--- config.mk ---
export PLATFORM = ihp-sg13g2
export DESIGN_NAME = seq_divider
export DESIGN_NICKNAME = d
export VERILOG_FILES = /design/src/rtl/seq_divider.sv
export SDC_FILE = /design/constraint.sdc
export NUM_CORES = 1
export LEC_CHECK = 0
export BUFFER_PORTS_ARGS = -buffer_cell sg13g2_buf_2
export CAP_MARGIN = 40
export CELL_PAD_IN_SITES_DETAIL_PLACEMENT = 1
export CELL_PAD_IN_SITES_GLOBAL_PLACEMENT = 1
export CORE_ASPECT_RATIO = 0.9
export CORE_MARGIN = 20
export CORE_UTILIZATION = 25
export CTS_BUF_LIST = sg13g2_buf_16
export DETAILED_ROUTE_END_ITERATION = 8
export GPL_TIMING_DRIVEN = 0
export PLACE_DENSITY_LB_ADDON = 0.3
export SLEW_MARGIN = 15
export SYNTH_ARGS = -nofsm -noshare
export SYNTH_HDL_FRONTEND = slang
export SYNTH_SLANG_ARGS = --single-unit
--- constraint.sdc ---
create_clock -name clk -period 1.9 [get_ports clk]
set_input_delay 0.285 -clock clk [delete_from_list [all_inputs] [get_ports clk]]
set_output_delay 0.285 -clock clk [all_outputs]
set_load 0.005 [all_outputs]
--- src/rtl/seq_divider.sv ---
// rtl/seq_divider.sv - sequential restoring unsigned divider, one quotient bit per clock
module seq_divider #(
  parameter int W = 8
) (
  input  logic         clk,
  input  logic         rst_b,
  input  logic         start,
  input  logic [W-1:0] x,
  input  logic [W-1:0] y,
  output logic [W-1:0] q,
  output logic [W-1:0] r,
  output logic         busy,
  output logic         done,
  output logic         div_by_zero
);

  localparam int CW = $clog2(W + 1);

  typedef enum logic [1:0] {
    S_IDLE = 2'd0,
    S_RUN  = 2'd1,
    S_DONE = 2'd2
  } state_t;

  state_t state, state_nx;

  // Partial remainder. The restoring step keeps it strictly below M, so its
  // top (W+1-th) bit is always zero between steps; only the shifted value
  // that feeds the subtractor needs the extra bit.
  logic [W-1:0]  a;
  logic [W-1:0]  qr;
  logic [W-1:0]  m;
  logic [CW-1:0] cnt;

  logic [W:0]    a_sh;
  logic [W:0]    m_ext;
  logic [W:0]    diff;
  logic [W-1:0]  a_nx;
  logic [W-1:0]  q_nx;
  logic          last;

  assign a_sh  = {a, qr[W-1]};
  assign m_ext = {1'b0, m};
  assign last  = (cnt == CW'(1));

  // Ripple subtractor a_sh - m_ext built from full-adder cells (inverted M, carry-in 1)
  always_comb begin : fac_chain
    logic c;
    logic nb;
    c    = 1'b1;
    nb   = 1'b0;
    diff = '0;
    for (int i = 0; i <= W; i++) begin
      nb      = ~m_ext[i];
      diff[i] = a_sh[i] ^ nb ^ c;
      c       = (a_sh[i] & nb) | (c & (a_sh[i] ^ nb));
    end
  end

  // Negative difference (sign bit set) means restore: keep shifted A, quotient bit 0
  always_comb begin
    a_nx = diff[W] ? a_sh[W-1:0] : diff[W-1:0];
    q_nx = {qr[W-2:0], ~diff[W]};
  end

  // State register
  always_ff @(posedge clk or negedge rst_b) begin
    if (!rst_b) state <= S_IDLE;
    else        state <= state_nx;
  end

  // Next-state logic; a zero divisor skips the iteration and retires at once
  always_comb begin
    state_nx = state;
    case (state)
      S_IDLE: if (start) state_nx = (y != '0) ? S_RUN : S_DONE;
      S_RUN:  if (last)  state_nx = S_DONE;
      S_DONE: state_nx = S_IDLE;
      default: state_nx = S_IDLE;
    endcase
  end

  // Status outputs decoded from state
  always_comb begin
    busy = (state != S_IDLE);
    done = (state == S_DONE);
  end

  // Datapath and result registers; results only change on the edge entering DONE
  always_ff @(posedge clk or negedge rst_b) begin
    if (!rst_b) begin
      a           <= '0;
      qr          <= '0;
      m           <= '0;
      cnt         <= '0;
      q           <= '0;
      r           <= '0;
      div_by_zero <= 1'b0;
    end else begin
      case (state)
        S_IDLE: begin
          if (start) begin
            if (y != '0) begin
              a   <= '0;
              qr  <= x;
              m   <= y;
              cnt <= CW'(W);
            end else begin
              q           <= '1;
              r           <= x;
              div_by_zero <= 1'b1;
            end
          end
        end
        S_RUN: begin
          a   <= a_nx;
          qr  <= q_nx;
          cnt <= cnt - CW'(1);
          if (last) begin
            q           <= q_nx;
            r           <= a_nx;
            div_by_zero <= 1'b0;
          end
        end
        default: ;
      endcase
    end
  end

endmodule

-- Yosys cells after proc, flatten, opt, wreduce, memory -nomap -nowiden
Cells that the tools add are included.
- reduce and logical (&&, ||, !) cells: 8
- equal/unequal tests: 7
- $add $sub $neg: 1
- multiplexer cells: 26
- bitwise gates (word level): 50
- operators with widths (kind ; count):
    two-way mux 8 bit ; 11
    one-hot mux 8 bit (2 select lines) ; 4
    bitwise XOR 1 bit ; 16
    AND 1 bit ; 15
    NOT 1 bit ; 11
    two-way mux 4 bit ; 2
    inequality test 2 bit, second input constant ; 4
    OR 1 bit ; 8
    one-hot mux 4 bit (2 select lines) ; 1
    nonzero test 8 bit ; 1
    two-way mux 2 bit ; 3
    AND reduction 3 bit ; 2
    equality test 4 x 1 -> 1 bit, second input constant ; 1
    one-hot mux 2 bit (2 select lines) ; 1
    AND reduction 4 bit ; 1
    nonzero test 2 bit ; 2
    subtractor 4 x 1 -> 4 bit, second input constant ; 1
    two-way mux 1 bit ; 3
    equality test 2 x 1 -> 1 bit, second input constant ; 1
    equality test 2 bit, second input constant ; 1
    zero test 2 bit ; 1
    one-hot mux 1 bit (2 select lines) ; 1
    AND reduction 2 bit ; 1
- logic and storage cells: 100
- bits in registers: 47
- output and inout bits: 19

-- Depth between registers and ports, before layout
Gate-level depths: netlist of run 1.
- depth after elaboration: 21
- gate-level depth with buffers: 11
- mapped depth without buffers: 8

-- Least setup slack after synthesis of run 1
OpenSTA, ideal clock, no wires.
- path kind: flip-flop to flip-flop
- start point: register qr[7]
- end point: register a[0]
- setup time: 0.132 ns
- data required time: 1.768 ns
- period minus slack after synthesis: 1.565 ns
- arrival: 1.433 ns
- stages on the path, launching flop included: 11
- buffers on the path: 2
- path slack: 0.335 ns
- cell sequence: dfrbpq_1 > nand2b_2 > a21o_1 > a221oi_1 > nand3b_1 > and4_1 > buf_8 > xnor2_1 > buf_8 > or3_1 > nand4_1
- cells in the longest elaborated chain, start to end: 19
- elaborated cells on any way between the ends: 21
- RTL lines (item ; line ; source):
    start, declared ; 31 ; logic [W-1:0] qr;
    start signal, assigned ; 117 ; qr <= q_nx;
    AND 1 bit / bitwise XOR 1 bit (equally long branches) ; 56, 55 ;
    OR 1 bit ; 56 ; c = (a_sh[i] & nb) | (c & (a_sh[i] ^ nb));
    AND 1 bit ; 56 ;
    OR 1 bit ; 56 ;
    AND 1 bit ; 56 ;
    OR 1 bit ; 56 ;
    AND 1 bit ; 56 ;
    OR 1 bit ; 56 ;
    [... 3 more ...] ; - ;
    OR 1 bit ; 56 ;
    AND 1 bit ; 56 ;
    OR 1 bit ; 56 ;
    AND 1 bit ; 56 ;
    OR 1 bit ; 56 ;
    bitwise XOR 1 bit ; 55 ; diff[i] = a_sh[i] ^ nb ^ c;
    two-way mux 8 bit * ; 62 ; a_nx = diff[W] ? a_sh[W-1:0] : diff[W-1:0];
    one-hot mux 8 bit (2 select lines) * ; 100 ; case (state)
    end signal, assigned ; 116 ; a <= a_nx;
    end, declared ; 30 ; logic [W-1:0] a;
Mark *: on every way between the ends. The rest lies on a longest branch, timed or not.
A chain may end at the register's enable or synchronous reset.

-- Final worst setup path of run 1
- start point: register m[6]
- end point: register a[1]
- cells in the longest elaborated chain, start to end: 9
- elaborated cells on any way between the ends: 10
- RTL lines (item ; line ; source):
    start, declared ; 32 ; logic [W-1:0] m;
    start signal, assigned ; 106 ; m <= y;
    NOT 1 bit * ; 54 ; nb = ~m_ext[i];
    bitwise XOR 1 bit ; 56 ;
    AND 1 bit ; 56 ;
    OR 1 bit * ; 56 ;
    AND 1 bit * ; 56 ;
    OR 1 bit * ; 56 ;
    bitwise XOR 1 bit * ; 55 ;
    two-way mux 8 bit * ; 62 ;
    one-hot mux 8 bit (2 select lines) * ; 100 ;
Marked as above.

==> results of run 1 <==
## cells by family after synthesis
family | after synthesis | share of synthesized area
buffers and inverters | 41 | 0.0647
and+or+nand+nor | 144 | 0.258
AOI/OAI and AO/OA | 79 | 0.151
xor gates and xnor gates | 10 | 0.0284
DFF | 47 | 0.451
muxes | 13 | 0.0466
## metal layers
metal | track usage | wire (um)
Metal5 | 0 | 0
Metal4 | 0 | 125
Metal3 | 0.0889 | 5900
Metal2 | 0.128 | 7090
## worst min-delay path, stage by stage (launching register included)
cell	delay (ns)
dfrbpq_1	0.18
nand2_1	0.04
o21ai_1	0.04
## sequential cells by signal, indices dropped and copies added (netlist names)
name	count
state	2
cnt	4
r	8
q	8
qr	8
a	8
div_by_zero	1
m	8
## stage by stage
step / instances / util
after floorplan: 334 / -
after global placement: 371 / 0.274
after detailed placement: 397 / 0.283
after CTS: 411 / 0.308
after global routing: 420 / 0.314
final: 420 / 0.314
## power by group
group          total [mW]  internal [mW]  switching [mW]
registers            2.26           2.01           0.251
logic                2.69           1.30            1.39
clock network        1.01          0.690           0.316
## layout by cell type (no fill, tap or decap), drive strengths merged
cell type  Yosys  final
inv           22     23
or4            4      4
nor2          26     26
a21oi         24     24
nand3         17     17
mux2          13     13
or3            1      1
a221oi         3      3
nand2b        11     11
nor4          10     10
or2            3      3
a22oi          4      4
xnor2          9      9
nand2         30     30
and2           3      3
a21o           9      9
and4           1      1
dfrbpq        47     47
xor2           1      1
nand4         11     11
o21ai         39     39
buf           19    104
and3           2      2
nor2b         14     14
nor3           8      8
nand3b         3      3
## final cells by class
type | count | area [sq um] | area share
plain buffers | 19 | 209 | 0.0335
clock buffers | 9 | 408 | 0.0655
clock inverters | 1 | 5.44 | 0.000873
inverters | 22 | 122 | 0.0195
multi-input cells | 246 | 2520 | 0.404
flip-flops and latches | 47 | 2300 | 0.370
repair buffers | 76 | 668 | 0.107
## repair_timing
item	in CTS	in global routing
setup buffers	4	9
setup endpoints to repair	21	19
resized for setup	9	14
hold endpoints to repair	0	0
pin swaps	2	10
## worst min-delay path by stage
stage,start,end,slack [ns],cells past startpoint
2_1_floorplan,qr[2],qr[3],0.26,2
3_3_place_gp,qr[2],qr[3],0.29,2
3_5_place_dp,qr[3],qr[4],0.29,2
4_1_cts,qr[2],qr[3],0.30,2
5_1_grt,y[3],m[3],0.31,3
6_report,qr[2],qr[3],0.30,2
==> qor.txt, run 1 <==
==================================================================================================
Average detailed-routed wire length per instance ....................................      31.2 um
Total of hold buffers inserted after clock tree synthesis ...........................            0
Tmin final ..........................................................................      1.82 ns
Overall die width ...................................................................       191 um
Max-capacitance violation count .....................................................            0
Slew at the pin with the worst max-slew slack .......................................     0.407 ns
Post-layout total power .............................................................      5.96 mW
Cell chain of the critical path ..................................................... buf_8 -> buf_4 -> nor2b_2 -> nor4_2 -> nor2b_1 -> nand3b_1 -> and4_1 -> buf_8 -> xnor2_1 -> buf_2 -> or4_2 -> nand4_1
CP required .........................................................................      1.94 ns
Wire length of the first global-routing pass ........................................      20.1 mm
Max FO, Critical Path ...............................................................            8
Worst Setup SP ......................................................................         m[6]
Ratio of cells with drive above 1 in the final layout ...............................        0.188
TritonCTS Sinks .....................................................................           47
Critical path arrival ...............................................................      1.86 ns
Die Y-Extent ........................................................................       176 um
Cell repeated most along the worst path .............................................        buf_8
Number of DRC violations after detailed-routing iteration 0 .........................           82
Number of design rule violations left after detail routing ..........................            0
Most numerous cell in the Yosys netlist .............................................     dfrbpq_1
Synthesized net count ...............................................................          353
Std cell rows .......................................................................           35
Per-instance average area after synthesis ...........................................   15.3 sq um
Crit path buf inv count .............................................................            4
Lkg Pwr .............................................................................       845 nW
Type of element launching the critical path .........................................     register
Total via count in the routed design ................................................         2681
Final routed wirelength across all metal layers .....................................      13.1 mm
Most area-hungry cell type in the Yosys netlist .....................................     dfrbpq_1
Gate count of the mapped netlist ....................................................          334
Skew-Pair Late Insertion Delay ......................................................      0.16 ns
Via count normalized by instance count ..............................................         6.38
Post-route fraction of the period consumed by the critical path .....................        0.957
Max Buffers Root-to-Sink ............................................................            2
Min setup slack post-route ..........................................................    0.0825 ns
Hold Crit Class ..................................................................... register to register
# Taps ..............................................................................            0
Standard cell core area ............................................................. 0.0199 sq mm
Vias in the first global route ......................................................         2848
Reg-to-Reg Start ....................................................................         m[6]
Critical Setup Path Class ........................................................... register to register
Yosys synthesis warning count .......................................................            1
Layout overhead on the synthesized area .............................................        22.1%
Clock transition time at the flip-flop clock pins of the worst setup and hold paths .      0.02 ns
Root buffer cell ....................................................................       buf_16
Worst vdd ir ........................................................................      6.85 mV
Count of state elements after synthesis .............................................           47
Clock tree skew after final layout ..................................................   0.00302 ns
Cell area after placement ........................................................... 0.00563 sq mm
Max stage delay on crit path ........................................................      0.23 ns
Area enclosed by the die boundary ................................................... 0.0335 sq mm
Grt ovf .............................................................................            0
Slack of the worst reg-to-reg path ..................................................      0.08 ns
Nets@finish .........................................................................          440
Antenna violations before repair ....................................................            0
Cell depth of the worst flop-to-flop path ...........................................           12
Worst flop-to-flop path endpoint ....................................................         a[1]
Number of failing setup endpoints in the final timing report ........................            0
Largest cells by area after synthesis ............................................... dfrbpq_1 (45%), o21ai_1 (6.9%), nand2_1 (4.3%)
Final Hold Viols ....................................................................            0
DPL Wire Length .....................................................................      10.3 mm
Worst slew margin relative to its limit .............................................        0.838
Master of the slowest instance on the critical path .................................        or4_2
Largest net degree at the start of global routing ...................................            9
Post-route worst hold slack .........................................................     0.296 ns
Sequential fraction of the synthesis area ...........................................        0.451
Critical path depth in cells ........................................................           12
Summed negative setup slack over all endpoints ......................................         0 ns
Pins over their fanout limit ........................................................            0
Worst setup path endpoint ...........................................................         a[1]
Post-route cell area ................................................................ 0.00623 sq mm
Fmax achieved .......................................................................    0.550 GHz
# port buffers ......................................................................           37
Most frequently used flop master after synthesis ....................................     dfrbpq_1
Starting density of the core ........................................................        0.257
Final weighted congestion in routability-driven placement ...........................        0.477
Number of primary I/O pins ..........................................................           38
Crit path max-delay family .......................................................... simple AND/OR/NAND/NOR gates
Status .............................................................................. finished, final reports clean
Share of the synthesized area in the top cell type ..................................        0.451
Crit end category ...................................................................     register
Clock tree from TritonCTS ...........................................................         done
Count of filler cells inserted in the layout ........................................         1468
Power density over the cells ........................................................  956 mW/mm^2
Post-detailed-route count of antenna-violating nets .................................            0
Total GRT Usage .....................................................................       0.0531
Commonest cells in the synthesized netlist .......................................... dfrbpq_1 (47), o21ai_1 (39), nand2_1 (30)
CTS HTree Levels ....................................................................            3
1st-pass router iterations ..........................................................            4
Slew Limit Fails ....................................................................            0
Number of clock buffers inserted by TritonCTS .......................................            9
Post-synthesis cell type count ......................................................           32
Ant. Diodes .........................................................................            0
Pre-CTS setup slack .................................................................    -0.399 ns
Netlist area before placement ....................................................... 0.00510 sq mm
==================================================================================================
No activity file was read; power rests on OpenSTA's default activity.
==> run 2, diff against run 1 <==
--- a/config.mk
+++ b/config.mk
@@ -5,7 +5,7 @@
 export SDC_FILE = /design/constraint.sdc
 export NUM_CORES = 1
 export LEC_CHECK = 0
-export BUFFER_PORTS_ARGS = -buffer_cell sg13g2_buf_2
+export BUFFER_PORTS_ARGS = -buffer_cell sg13g2_buf_4
 export CAP_MARGIN = 40
 export CELL_PAD_IN_SITES_DETAIL_PLACEMENT = 1
 export CELL_PAD_IN_SITES_GLOBAL_PLACEMENT = 1
==> run 2 against run 1 <==
Net effect:
- worst hold slack got worse by 0.0067 ns
- clock-buffer cell count is the same
- largest cell class unchanged
- clock power is essentially flat
- sequential power about the same
==> qor.txt, run 2 (synthesized netlist as in run 1, its figures left out) <==
==================================================================================================
DPL Wire Length .....................................................................      10.1 mm   -1.6%
Post-route cell area ................................................................ 0.00648 sq mm   +3.9%
Average detailed-routed wire length per instance ....................................      30.7 um   -1.7%
Starting density of the core ........................................................        0.257   unchanged
Most common cell after layout, fill and taps aside ..................................     dfrbpq_1
Master of the slowest instance on the critical path .................................        or4_2
Total area of sequential cells ...................................................... 0.00230 sq mm   unchanged
Largest net degree at the start of global routing ...................................            9   unchanged
Slew Limit Fails ....................................................................            0   unchanged
Number of clock buffers inserted by TritonCTS .......................................            9   unchanged
Max Buffers Root-to-Sink ............................................................            2   unchanged
Post-route worst hold slack .........................................................     0.290 ns   -0.00672 ns
Summed negative setup slack over all endpoints ......................................         0 ns   unchanged
Post-route fraction of the period consumed by the critical path .....................        0.959   +0.00245
# Taps ..............................................................................            0   unchanged
Number of design rule violations left after detail routing ..........................            0   unchanged
1st-pass router iterations ..........................................................            4   unchanged
Root buffer cell ....................................................................       buf_16
Lkg Pwr .............................................................................       839 nW   -0.67%
Final standard cell count with taps included and fillers excluded ...................          423   +0.71%
Post-detailed-route count of antenna-violating nets .................................            0   unchanged
Pins over their fanout limit ........................................................            0   unchanged
Number of primary I/O pins ..........................................................           38   unchanged
Antenna violations before repair ....................................................            0   unchanged
Min setup slack post-route ..........................................................    0.0778 ns   -0.00466 ns
Net switching component of the power ................................................      1.97 mW   +0.20%
Count of filler cells inserted in the layout ........................................         1436   -2.2%
Cell chain of the critical path ..................................................... buf_8 -> buf_8 -> nor2b_2 -> nor4_2 -> nor2b_2 -> nand3b_1 -> and4_1 -> buf_8 -> xnor2_1 -> buf_2 -> or4_2 -> a21oi_2
Final Hold Viols ....................................................................            0   unchanged
Hold Crit Class ..................................................................... register to register
Proportion of power drawn by flip-flops and latches .................................        0.374   -0.006
Die Y-Extent ........................................................................       176 um   unchanged
# port buffers ......................................................................           37   unchanged
Crit end category ...................................................................     register
Number of DRC violations after detailed-routing iteration 0 .........................           97   +18%
Skew-Pair Late Insertion Delay ......................................................      0.16 ns   about the same
Area enclosed by the die boundary ................................................... 0.0335 sq mm   unchanged
Overall die width ...................................................................       191 um   unchanged
Max FO, Critical Path ...............................................................            8   unchanged
Std cell rows .......................................................................           35   unchanged
Max-capacitance violation count .....................................................            0   unchanged
Clock tree from TritonCTS ...........................................................         done
Ant. Diodes .........................................................................            0   unchanged
Critical Setup Path Class ........................................................... register to register
Power density over the cells ........................................................  937 mW/mm^2   -2.0%
Critical path arrival ...............................................................      1.86 ns   about the same
Total of hold buffers inserted after clock tree synthesis ...........................            0   unchanged
Switching Share .....................................................................        0.324   -0.00516
Pre-CTS setup slack .................................................................    -0.369 ns   +0.0305 ns
Cell repeated most along the worst path .............................................        buf_8
Final cell utilization of the core ..................................................        0.326   +0.0121
Total via count in the routed design ................................................         2638   -1.6%
TritonCTS Sinks .....................................................................           47   unchanged
Tmin final ..........................................................................      1.82 ns   +0.00466 ns
Final routed wirelength across all metal layers .....................................      13.0 mm   -0.96%
Fmax achieved .......................................................................    0.549 GHz   -0.26%
Via count normalized by instance count ..............................................         6.24   -2.3%
Crit path max-delay family .......................................................... simple AND/OR/NAND/NOR gates
Standard cell core area ............................................................. 0.0199 sq mm   unchanged
Internal power contribution .........................................................      4.10 mW   +2.6%
Ratio of cells with drive above 1 in the final layout ...............................        0.187   -0.00133
CTS HTree Levels ....................................................................            3   unchanged
Proportion of power drawn by combinational gates ....................................        0.460   +0.008
CP required .........................................................................      1.94 ns   about the same
Cell total after placement ..........................................................          397   unchanged
Wire length of the first global-routing pass ........................................      19.8 mm   -1.5%
Worst vdd ir ........................................................................      15.0 mV   +120%
Max stage delay on crit path ........................................................      0.22 ns   about the same
Slack of the worst reg-to-reg path ..................................................      0.08 ns   about the same
Total area of multi-input combinational cells ....................................... 0.00253 sq mm   +0.29%
Type of element launching the critical path .........................................     register
Most frequent cells in the layout ................................................... dfrbpq_1 (46), buf_1 (45), o21ai_1 (39)
Clock transition time at the flip-flop clock pins of the worst setup and hold paths .      0.02 ns   about the same
Layout overhead on the synthesized area .............................................        26.9%
Part of the power in the clock network ..............................................        0.167   -0.002
Grt ovf .............................................................................            0   unchanged
Crit path buf inv count .............................................................            4   unchanged
Clock tree skew after final layout ..................................................   0.00305 ns   +0.0000284 ns
Vias in the first global route ......................................................         2855   +0.25%
Total GRT Usage .....................................................................       0.0526   -0.000527
Worst slew margin relative to its limit .............................................        0.848   +0.0103
Nets@finish .........................................................................          443   +0.68%
Post-layout total power .............................................................      6.07 mW   +1.8%
Number of failing setup endpoints in the final timing report ........................            0   unchanged
Status .............................................................................. finished, final reports clean
Cell area after placement ........................................................... 0.00583 sq mm   +3.6%
Final weighted congestion in routability-driven placement ...........................        0.476   about the same
Slew at the pin with the worst max-slew slack .......................................     0.381 ns   -0.0259 ns
==================================================================================================
[run 2: changes by cell type in the layout (fill, tap and decap cells not counted), sizes merged]
cell  delta
buf      +3
[run 2: final timing paths]
check,startpoint,end,depth (start not counted)
setup / recovery,m[6],r[6],12
hold / removal,qr[2],qr[3],2
setup reg to reg,m[6],r[6],12
hold reg to reg,qr[2],qr[3],2
max in group asynchronous,rst_b,cnt[2],3
min in group asynchronous,rst_b,cnt[0],2
[run 2: power by group through the flow]
stage               clock network, mW  registers (mW)  logic (mW)
finish                           1.01            2.27        2.79
global route                     1.06            2.32        3.08
CTS                              1.03            2.27        2.61
detailed placement                  0            2.28        2.53
global placement                    0            2.28        2.38
floorplan                           0            2.20        1.73
[run 2: worst min-delay path: stages, from the launching register on]
cell	delay, ns
dfrbpq_1	0.18
nand2_1	0.04
o21ai_1	0.04
[run 2: area by class of cell]
class,count,area share
timing repair buffer,79,0.139
inverter,22,0.0188
multi-input combinational,246,0.390
clock buffer,9,0.0630
clock inverter,1,0.000841
buffer,19,0.0322
sequential,47,0.356
[run 2: timing repair]
item / CTS / global route
setup buffers: 2 / 14
pin swaps: 2 / 10
endpoints found under the hold margin: 0 / 0
gates resized for setup: 8 / 16
setup endpoints to repair: 21 / 17
[run 2: routing by layer]
layer | wire length [um] | global-route usage | vias up
Metal1 | - | - | 1394
Metal2 | 7030 | 0.129 | 1230
Metal3 | 5900 | 0.0861 | 14
Metal4 | 55 | 0 | 0
Metal5 | 0 | 0 | -
